File: config.mk
export PLATFORM = ihp-sg13g2
export DESIGN_NAME = multi_num_writer
export DESIGN_NICKNAME = d
export VERILOG_FILES = /design/src/rtl/multi_num_writer.sv
export SDC_FILE = /design/constraint.sdc
export NUM_CORES = 1
export LEC_CHECK = 0
export BUFFER_PORTS_ARGS = -buffer_cell sg13g2_buf_2
export CAP_MARGIN = 40
export CORE_MARGIN = 20
export CORE_UTILIZATION = 42
export DETAILED_ROUTE_END_ITERATION = 12
export GPL_ROUTABILITY_DRIVEN = 1
export PLACE_DENSITY = 0.84
export SETUP_SLACK_MARGIN = 0.5
export SYNTH_ARGS = -nofsm -noshare
export SYNTH_HDL_FRONTEND = slang
export SYNTH_SLANG_ARGS = --single-unit
File: constraint.sdc
create_clock -name clk -period 0.9 [get_ports clk]
set_input_delay 0.18 -clock clk [delete_from_list [all_inputs] [get_ports clk]]
set_output_delay 0.18 -clock clk [all_outputs]
set_load 0.02 [all_outputs]
File: src/rtl/multi_num_writer.sv
// rtl/multi_num_writer.sv - N-digit BCD up/down counter that redraws its value into the LED column frame buffer
module multi_num_writer #(
    parameter int N_DIGITS       = 2,
    parameter int COLS_PER_DIGIT = 6,
    parameter int DIGIT_STRIDE   = 6,
    parameter int BASE_ADDR      = 172,
    parameter int ADDR_W         = 10,
    parameter int DATA_W         = 32
) (
    input  logic                  clk,
    input  logic                  rst,
    input  logic                  inc_pulse,
    input  logic                  dec_pulse,
    input  logic                  clr_pulse,
    input  logic                  refresh_pulse,
    input  logic                  blank_lz,
    input  logic [2:0]            num_color,
    output logic [3:0]            glyph_num,
    output logic [2:0]            glyph_col,
    output logic [2:0]            glyph_color,
    input  logic [DATA_W-1:0]     glyph_data,
    output logic                  numcol_we,
    output logic [ADDR_W-1:0]     numcol_addr,
    output logic [DATA_W-1:0]     numcol_out,
    output logic                  busy,
    output logic [4*N_DIGITS-1:0] value
);

    localparam int VW = 4 * N_DIGITS;
    localparam logic [2:0] LAST_C = 3'(COLS_PER_DIGIT - 1);
    localparam logic [1:0] LAST_D = 2'(N_DIGITS - 1);

    typedef enum logic {
        IDLE = 1'b0,
        DRAW = 1'b1
    } state_t;

    state_t          state_q;
    logic [VW-1:0]   value_q, value_d;
    logic [VW-1:0]   draw_val_q;
    logic            pending_q, pending_d;
    logic [1:0]      d_q;
    logic [2:0]      c_q;
    logic            event_w;
    logic            blank_cur;
    logic            all_zero;
    logic [3:0]      dig;

    // Nibble 0 of the vector is the least significant digit (digit N_DIGITS-1).
    function automatic logic [VW-1:0] bcd_inc(input logic [VW-1:0] v);
        logic [VW-1:0] r;
        logic          carry;
        r     = v;
        carry = 1'b1;
        for (int i = 0; i < N_DIGITS; i++) begin
            if (carry) begin
                if (v[4*i +: 4] == 4'd9) begin
                    r[4*i +: 4] = 4'd0;
                end else begin
                    r[4*i +: 4] = v[4*i +: 4] + 4'd1;
                    carry       = 1'b0;
                end
            end
        end
        return r;
    endfunction

    function automatic logic [VW-1:0] bcd_dec(input logic [VW-1:0] v);
        logic [VW-1:0] r;
        logic          borrow;
        r      = v;
        borrow = 1'b1;
        for (int i = 0; i < N_DIGITS; i++) begin
            if (borrow) begin
                if (v[4*i +: 4] == 4'd0) begin
                    r[4*i +: 4] = 4'd9;
                end else begin
                    r[4*i +: 4] = v[4*i +: 4] - 4'd1;
                    borrow      = 1'b0;
                end
            end
        end
        return r;
    endfunction

    assign event_w = inc_pulse | dec_pulse | clr_pulse | refresh_pulse;

    always_comb begin
        value_d = value_q;
        if (clr_pulse) begin
            value_d = '0;
        end else if (inc_pulse && !dec_pulse) begin
            value_d = bcd_inc(value_q);
        end else if (dec_pulse && !inc_pulse) begin
            value_d = bcd_dec(value_q);
        end
    end

    // A pending redraw is consumed only when IDLE launches a draw; events always re-arm it.
    assign pending_d = event_w | (pending_q & (state_q == DRAW));

    always_ff @(posedge clk or negedge rst) begin
        if (!rst) begin
            state_q    <= IDLE;
            value_q    <= '0;
            draw_val_q <= '0;
            pending_q  <= 1'b1;
            d_q        <= '0;
            c_q        <= '0;
        end else begin
            value_q   <= value_d;
            pending_q <= pending_d;
            case (state_q)
                IDLE: begin
                    if (pending_q) begin
                        state_q    <= DRAW;
                        draw_val_q <= value_q;
                        d_q        <= '0;
                        c_q        <= '0;
                    end
                end
                DRAW: begin
                    if (c_q == LAST_C) begin
                        c_q <= '0;
                        if (d_q == LAST_D) begin
                            state_q <= IDLE;
                        end else begin
                            d_q <= d_q + 2'd1;
                        end
                    end else begin
                        c_q <= c_q + 3'd1;
                    end
                end
                default: state_q <= IDLE;
            endcase
        end
    end

    // Walk digits from most significant; a digit is blank while every digit so far is zero.
    always_comb begin
        glyph_num = '0;
        blank_cur = 1'b0;
        all_zero  = 1'b1;
        dig       = '0;
        for (int i = 0; i < N_DIGITS; i++) begin
            dig      = draw_val_q[4*(N_DIGITS-1-i) +: 4];
            all_zero = all_zero & (dig == 4'd0);
            if (d_q == 2'(i)) begin
                glyph_num = dig;
                blank_cur = blank_lz & all_zero & (i < N_DIGITS - 1);
            end
        end
    end

    assign glyph_col   = c_q;
    assign glyph_color = num_color;
    assign numcol_we   = (state_q == DRAW);
    assign busy        = (state_q == DRAW);
    assign numcol_addr = ADDR_W'(BASE_ADDR) + ADDR_W'(d_q) * ADDR_W'(DIGIT_STRIDE) + ADDR_W'(c_q);
    assign numcol_out  = blank_cur ? '0 : glyph_data;
    assign value       = value_q;

endmodule

==> impl_metrics.py, run 1 <==
metrics = {
    "sta": {
        "rsz0062_at_grt": "true",
        "max_freq_mhz": 748,
        "hold_ws_ns": 0.166,
        "min_period_ns": 1.34,
        "period_share_pct": 149,
        "relSlewSlack_pct": 91.1,
        "final.setup.worst_slack_ns": -0.437,
        "setup_viol": 51,
        "fin_skew_ns": 0.00652,
        "drv_fanout": 0,
        "maxSlewViolCount": 0,
        "hold_viol_final": 0,
        "worst_slew_pin_slew_ns": 0.224,
    },
    "die": {
        "start_util_pct": 45.0,
        "rows": 21,
        "chipHeight_um": 125,
        "tap-cell-count": 0,
        "die_w_um": 125,
        "dieArea_um2": 15600,
        "ios": 104,
        "core_area_um2": 6710,
    },
    "logic_synthesis": {
        "synthTopCellsByArea": "dfrbpq_1, and2_1, buf_1",
        "yosys_register_bits": 23,
        "yosysTopAreaCell": "dfrbpq_1",
        "synth_area_per_cell_um2": 13.6,
        "synthesis.area_um2": 3020,
        "synth_top_area_share_pct": 37.3,
        "yosys_warnings": 1,
        "yosysUniqueCellTypes": 31,
        "synth-seq-area-share_pct": 37.3,
        "synthCells": 222,
        "synth_ff_type": "dfrbpq_1",
    },
    "drt": {
        "drtIter0Drc": 439,
        "vias": 2863,
        "wire_per_inst_um": 43.9,
        "dr.pass1.iters": 4,
        "wl_mm": 17.4,
        "postRouteAntennaNets": 0,
        "drcViolationCount": 0,
        "avgViaCountPerCell": 7.23,
    },
    "place": {
        "gp_congestion": 0.607,
        "pre_cts_ws_ns": -0.0840,
        "hpwl_mm": 6.75,
        "place_inst": 342,
        "io_buffers": 94,
    },
    "clocking": {
        "clock_latency_ns": 0.20,
        "htreeDepth": 2,
        "clock-sinks": 23,
        "cts_buffer_depth": 2,
        "hold_buffers": 0,
        "numCtsBuffers": 5,
        "cts.clk_slew.worst_paths_ns": 0.06,
        "cts_tree": "done",
        "root_buffer": "buf_4",
    },
    "setup_path": {
        "reg2regPathDepth": 6,
        "critical_path.startpoint_type": "flop",
        "arrival_ns": 1.16,
        "crit_path_end_kind": "output port",
        "worstReg2RegStart": "value[0]",
        "required_ns": 0.72,
        "critical_path_class": "flop to output port",
        "r2r_slack_ns": -0.15,
        "cp_max_fo": 6,
        "regToRegEndpoint": "value[5]",
    },
    "layout": {
        "diodes": 0,
        "multiInputGateArea_um2": 1830,
        "drive_gt1_share_pct": 60.4,
        "fin_cells": 396,
        "seqCellArea_um2": 1160,
        "nFillCells": 85,
        "fin_nets": 438,
        "area.growth.synth_to_final_pct": 114,
    },
    "pwr": {
        "ir_drop_mv": 8.22,
        "power.share.clock_pct": 15.8,
        "pwr-share-comb_pct": 36.3,
        "switching_share_pct": 26.3,
        "netSwitchingPower_uw": 840,
        "p_leak_uw": 0.131,
        "power_density_nw_per_um2": 494,
        "internal-power_uw": 2350,
        "sequentialPowerShare_pct": 47.9,
        "finalPower_uw": 3190,
    },
    "hold_path": {
        "min-delay-start": "refresh_pulse",
        "hold_class": "primary input to flop",
        "hold_depth": 3,
        "hold_end": "pending_q",
    },
    "outcome": {
        "status": "finished with violations",
        "violations": "negative setup slack",
    },
    "global_route": {
        "grt_pass1_wl_mm": 19.2,
        "grt_max_degree": 9,
        "antenna_found_initial": 0,
        "overflow": 0,
        "track_usage_pct": 11.5,
        "grt_pass1_vias": 2256,
    },
    "job": {
        "maxCapViolCount": 0,
    },
}
## stage by stage
stage / TNS, ns / instance area (um2) / util (%)
after floorplan: -0.215 / 3630 / -
after CTS: -9.47 / 6040 / 90.0
after detailed placement: -1.57 / 4300 / 64.1
after global routing: -19.18 / 6450 / 96.2
final: -17.12 / 6450 / 96.2
after global placement: -1.12 / 4300 / 64.1
## worst max path at each step
stage / start / to / slack [ns] / cells past startpoint
6_report: d_q[0] / numcol_out[12] / -0.44 / 6
5_1_grt: d_q[0] / numcol_out[12] / -0.48 / 6
4_1_cts: d_q[1] / numcol_out[6] / -0.25 / 6
3_5_place_dp: dec_pulse / value[3] / -0.08 / 7
3_3_place_gp: dec_pulse / value[3] / -0.06 / 7
2_1_floorplan: value[3] / value[5] / -0.07 / 6
## flip-flops by register name, summed over array words and instances (netlist names)
name        count
pending_q       1
glyph_col       3
d_q             2
busy            1
draw_val_q      8
value           8
## placed cells by master (no fill, tap or decap), types with 2 or more instances in the layout
cell,n
or2_1,3
tielo,2
o21ai_1,18
buf_16,16
nor3_2,5
a21oi_1,4
mux2_1,9
nand3_1,6
and2_1,7
a21oi_2,9
and2_2,32
nand2b_1,10
nor2_1,8
inv_4,2
dfrbpq_1,7
buf_4,11
buf_2,61
nand2_1,8
nor2_2,4
buf_1,41
buf_8,70
inv_1,5
nor2b_1,3
xnor2_1,6
nor4_2,3
nand4_1,4
xor2_1,2
a22oi_1,6
nand2_2,6
and3_2,2
dfrbpq_2,16
## Yosys cell counts (4+ instances only)
| cell type | n |
|---|---|
| and2_1 | 39 |
| nand4_1 | 4 |
| inv_1 | 7 |
| nand3_1 | 6 |
| nor3_1 | 4 |
| dfrbpq_1 | 23 |
| a21oi_1 | 12 |
| xnor2_1 | 6 |
| mux2_1 | 9 |
| nor2_1 | 12 |
| a22oi_1 | 6 |
| nand2b_1 | 10 |
| buf_1 | 24 |
| o21ai_1 | 18 |
| nand2_1 | 14 |
## worst max-delay path, cell delays in order (launching register included)
cell and delay [ns]:
dfrbpq_2 0.20, nor3_2 0.12, nand4_1 0.19, buf_4 0.16, buf_2 0.10, and2_2 0.11
buf_8 0.09
## power groups by stage
stage | Clock, uW | Sequential [uW] | Combinational, uW
floorplan | 0 | 1530 | 382
global placement | 0 | 1520 | 583
detailed placement | 0 | 1520 | 597
CTS | 449 | 1510 | 947
global route | 523 | 1530 | 1180
finish | 504 | 1530 | 1160
## layer usage
layer	vias to the layer above	track usage, %	wire, um
Metal5	-	0	78
Metal4	20	1.29	3090
Metal3	386	14.4	6470
Metal2	1359	32.7	7740
Metal1	1098	-	-
## logic make-up after synthesis
logic type / after synthesis / share of synthesized area, %
and+or+nand+nor: 107 / 32.4
AOI/OAI and AO/OA: 39 / 12.6
buffers and inverters: 34 / 7.94
xor gates and xnor gates: 8 / 3.85
muxes: 9 / 5.41
other: 2 / 0.481
DFF: 23 / 37.3
## repair_timing
item | 4_1_cts | 5_1_grt
pin swaps | 22 | 14
setup buffers | 32 | 15
gates cloned | 0 | 0
resized for setup | 132 | 38
endpoints found under the setup margin | 87 | 90
## final cells by class
| cell class | count | area share (%) |
|---|---|---|
| flip-flops and latches | 23 | 17.9 |
| multi-input cells | 163 | 28.4 |
| repair buffers | 193 | 51.3 |
| clock buffers | 6 | 1.24 |
| clock inverters | 1 | 0.0844 |
| inverters | 7 | 0.788 |
| tie cells | 3 | 0.338 |
No activity file was read; power rests on OpenSTA's default activity.
==> run 2: changes to the inputs <==
- CELL_PAD_IN_SITES_DETAIL_PLACEMENT: not set -> 2
- CELL_PAD_IN_SITES_GLOBAL_PLACEMENT: not set -> 2
- CORE_UTILIZATION: 42 -> 24
- PLACE_DENSITY: 0.84 -> 0.86
==> impl_metrics.py, run 2 (synthesis results as in run 1) <==
metrics = {
    "outcome": {
        "status": "finished with violations",
        "violations": "negative setup slack",
    },
    "setup_path": {
        "critical_path.startpoint_type": "flop",
        "required_ns": 0.72,
        "worstReg2RegStart": "value[3]",
        "cp_max_fo": 8,
        "arrival_ns": 1.15,
        "reg2regPathDepth": 6,
        "crit_path_end_kind": "output port",
        "regToRegEndpoint": "value[6]",
        "critical_path_class": "flop to output port",
        "r2r_slack_ns": -0.11,
    },
    "layout": {
        "final_common_cell": "buf_8",
        "post-route-util_pct": 52.1,
        "diodes": 0,
        "fin_nets": 437,
        "area.growth.synth_to_final_pct": 104,
        "drive_gt1_share_pct": 57.2,
        "most-common-layout-cells": "buf_8, buf_2, buf_1",
        "fin_cells": 395,
    },
    "sta": {
        "hold_viol_final": 0,
        "hold_ws_ns": 0.168,
        "setup_viol": 53,
        "period_share_pct": 147,
        "fin_skew_ns": 0.0101,
        "relSlewSlack_pct": 92.3,
        "rsz0062_at_grt": "true",
        "drv_fanout": 0,
        "maxSlewViolCount": 0,
        "worst_slew_pin_slew_ns": 0.192,
        "min_period_ns": 1.33,
        "max_freq_mhz": 754,
        "final.setup.worst_slack_ns": -0.425,
    },
    "clocking": {
        "hold_buffers": 0,
        "cts.clk_slew.worst_paths_ns": 0.05,
        "htreeDepth": 2,
        "cts_tree": "done",
        "clock_latency_ns": 0.20,
        "root_buffer": "buf_4",
        "clock-sinks": 23,
        "cts_buffer_depth": 2,
        "numCtsBuffers": 5,
    },
    "drt": {
        "wl_mm": 14.7,
        "vias": 2247,
        "postRouteAntennaNets": 0,
        "dr.pass1.iters": 4,
        "wire_per_inst_um": 37.1,
        "drcViolationCount": 0,
        "avgViaCountPerCell": 5.69,
        "drtIter0Drc": 111,
    },
    "die": {
        "start_util_pct": 25.5,
        "tap-cell-count": 0,
        "rows": 28,
        "ios": 104,
        "dieArea_um2": 23100,
        "chipHeight_um": 152,
        "die_w_um": 152,
        "core_area_um2": 11800,
    },
    "hold_path": {
        "hold_class": "primary input to asynchronous set/reset pin",
    },
    "pwr": {
        "power_density_nw_per_um2": 483,
        "finalPower_uw": 2980,
        "ir_drop_mv": 6.68,
        "p_leak_uw": 0.422,
    },
    "job": {
        "maxCapViolCount": 0,
    },
    "place": {
        "gp_congestion": 0.632,
        "pre_cts_ws_ns": -0.180,
        "io_buffers": 94,
        "hpwl_mm": 8.41,
        "place_inst": 345,
    },
    "global_route": {
        "overflow": 0,
        "track_usage_pct": 7.33,
        "grt_pass1_wl_mm": 18.9,
        "grt_pass1_vias": 2263,
        "antenna_found_initial": 0,
        "grt_max_degree": 9,
    },
}
run 2: cell count changes in the layout (fill, tap and decap cells not counted), moves of 2 or more:
cell     before  now
buf_16       16    9
buf_2        61   58
buf_4        11    9
a21oi_2       9    7
buf_1        41   50
a21oi_1       4    6
buf_8        70   72
run 2: layer usage:
metal | track usage (%) | vias up | routed length, um
Metal4 | 0.118 | 0 | 149
Metal1 | - | 1091 | -
Metal5 | 0 | - | 0
Metal2 | 21.3 | 1133 | 9320
Metal3 | 9.39 | 23 | 5200
run 2: stage by stage:
step | instance area [um2] | TNS (ns)
finish | 6160 | -16.68
global route | 6160 | -20.59
CTS | 5860 | -12.57
detailed placement | 4360 | -5.18
global placement | 4360 | -2.86
floorplan | 3630 | -0.215
run 2: worst max path at each step:
stage                       start             end  slack, ns  cells past startpoint
floorplan                value[3]        value[5]      -0.07                      6
global placement    draw_val_q[6]   numcol_out[6]       -0.1                      6
detailed placement      inc_pulse        value[6]      -0.18                      7
CTS                        d_q[1]  numcol_out[26]      -0.34                      6
global route               d_q[0]   numcol_out[7]      -0.50                      6
finish                     d_q[0]   numcol_out[7]      -0.43                      6
run 2: final cells by class:
type,instances,area (um2)
Clock buffer,6,79.8
Clock inverter,1,5.44
Fill cell,733,5670
Inverter,7,47.2
Multi-Input combinational cell,163,1810
Sequential cell,23,1150
Tie cell,3,21.8
Timing Repair Buffer,192,3050
run 2: worst max-delay path, stage by stage (launching register included):
cell and delay, ns:
dfrbpq_2 0.20, nor3_2 0.11, nand4_1 0.18, buf_2 0.17, buf_8 0.10, and2_2 0.10, buf_8 0.08
run 2: where the power goes:
group | internal [uW] | switching [uW] | total, uW
registers | 1460 | 56.6 | 1520
clock network | 221 | 250 | 471
logic | 581 | 406 | 987
run 2: what timing repair did:
action,4_1_cts,5_1_grt
pin swaps,26,18
setup buffers,33,10
gates resized for setup,111,27
endpoints found under the setup margin,86,79
==> run 3: changes to the inputs <==
- CORE_MARGIN: 20 -> not set
==> impl_metrics.py, run 3 (synthesis results as in run 1) <==
metrics = {
    "drt": {
        "postRouteAntennaNets": 0,
        "dr.pass1.iters": 4,
        "wl_metal2_mm": 9.37,
        "avgViaCountPerCell": 6.01,
        "wl_metal4_um": 772,
        "wl_mm": 15.7,
        "vias": 2402,
        "wire_per_inst_um": 39.3,
        "dr_wl_metal3_mm": 5.56,
        "drtIter0Drc": 191,
        "drcViolationCount": 0,
    },
    "layout": {
        "area.growth.synth_to_final_pct": 118,
        "nFillCells": 733,
        "drive_gt1_share_pct": 59.5,
        "most-common-layout-cells": "buf_8, buf_2, buf_1",
        "fin_cells": 400,
        "final_common_cell": "buf_8",
        "fin_nets": 441,
        "diodes": 0,
    },
    "clocking": {
        "hold_buffers": 0,
        "cts_buffer_depth": 2,
        "cts.clk_slew.worst_paths_ns": 0.05,
        "root_buffer": "buf_4",
        "clock-sinks": 23,
        "numCtsBuffers": 5,
        "htreeDepth": 2,
        "cts_tree": "done",
        "clock_latency_ns": 0.20,
    },
    "global_route": {
        "grt_pass1_vias": 2308,
        "overflow": 0,
        "antenna_found_initial": 0,
        "grt_max_degree": 9,
        "track_usage_pct": 8.27,
        "grt_pass1_wl_mm": 19.5,
    },
    "pwr": {
        "p_leak_uw": 0.438,
        "netSwitchingPower_uw": 805,
        "power_density_nw_per_um2": 486,
        "power.share.clock_pct": 16.4,
        "sequentialPowerShare_pct": 47.5,
        "switching_share_pct": 25.2,
        "internal-power_uw": 2390,
        "pwr-share-comb_pct": 36.1,
        "ir_drop_mv": 5.05,
    },
    "die": {
        "die_w_um": 147,
        "chipHeight_um": 147,
        "rows": 29,
        "tap-cell-count": 0,
        "core_area_um2": 12300,
        "dieArea_um2": 21600,
        "ios": 104,
        "start_util_pct": 24.6,
    },
    "sta": {
        "relSlewSlack_pct": 93.2,
        "setup_viol": 49,
        "hold_ws_ns": 0.171,
        "hold_viol_final": 0,
        "period_share_pct": 148,
        "final.setup.worst_slack_ns": -0.431,
        "min_period_ns": 1.33,
        "worst_slew_pin_slew_ns": 0.172,
        "maxSlewViolCount": 0,
        "max_freq_mhz": 751,
        "drv_fanout": 0,
        "fin_skew_ns": 0.00333,
        "rsz0062_at_grt": "true",
    },
    "outcome": {
        "status": "finished with violations",
        "violations": "negative setup slack",
    },
    "place": {
        "io_buffers": 94,
        "pre_cts_ws_ns": -0.110,
        "gp_congestion": 0.476,
        "hpwl_mm": 8.07,
        "place_inst": 342,
    },
    "setup_path": {
        "critical_path_class": "flop to output port",
        "critical_path.startpoint_type": "flop",
        "required_ns": 0.72,
        "cp_max_fo": 4,
        "reg2regPathDepth": 5,
        "crit_path_end_kind": "output port",
        "arrival_ns": 1.15,
    },
    "hold_path": {
        "hold_depth": 3,
        "hold_class": "primary input to flop",
    },
    "job": {
        "maxCapViolCount": 0,
    },
}
[run 3: critical path, stage by stage, from the launching register on]
cell and delay (ns):
dfrbpq_2 0.21, nor3_2 0.12, nand4_1 0.18, buf_2 0.16, buf_2 0.10, and2_2 0.10, buf_8 0.08
[run 3: worst paths after layout]
| path | endpoint | startpoint | slack (ns) |
|---|---|---|---|
| worst max register to register | d_q[0] | glyph_col[2] | -0.10 |
| max in group asynchronous | glyph_col[2] | rst | 0.51 |
| worst min-delay path | pending_q | refresh_pulse | 0.17 |
| min in group asynchronous | value[3] | rst | 0.23 |
| worst max-delay path | numcol_out[11] | draw_val_q[6] | -0.43 |
| worst min register to register | draw_val_q[1] | draw_val_q[1] | 0.36 |
[run 3: repair_timing]
item                       CTS  global route
gates resized for setup    120            46
setup buffers               28            22
pin swaps                   23            14
setup endpoints to repair   95            87
[run 3: power groups by stage]
stage                     clock (uW)  combinational [uW]  sequential, uW
after floorplan                    0                 382            1530
after global placement             0                 587            1520
after detailed placement           0                 615            1530
after CTS                        493                1020            1510
after global routing             576                1210            1520
final                            526                1150            1520
[run 3: cell type report]
class	count	area (um2)	area share, %
Clock buffer	7	87.1	1.32
Timing Repair Buffer	196	3420	52.0
Sequential cell	23	1160	17.6
Multi-Input combinational cell	163	1840	27.9
Inverter	7	52.6	0.800
Clock inverter	1	5.44	0.0827
Tie cell	3	21.8	0.331
[run 3: routing by layer]
layer | vias up | part of all wire, % | GRT usage [%]
Metal1 | 1107 | - | -
Metal2 | 1202 | 60 | 24.9
Metal3 | 93 | 35 | 9.92
Metal4 | 0 | 4.9 | 0.128
Metal5 | - | 0 | 0
[run 3: metrics by stage]
step / total power [uW] / utilization [%] / instance area [um2] / setup TNS (ns)
after floorplan: 1910 / - / 3630 / -0.215
after global placement: 2110 / 35.1 / 4300 / -2.37
after detailed placement: 2140 / 35.1 / 4300 / -2.65
after CTS: 3030 / 49.0 / 6010 / -10.65
after global routing: 3310 / 53.7 / 6580 / -17.77
final: 3200 / 53.7 / 6580 / -15.73
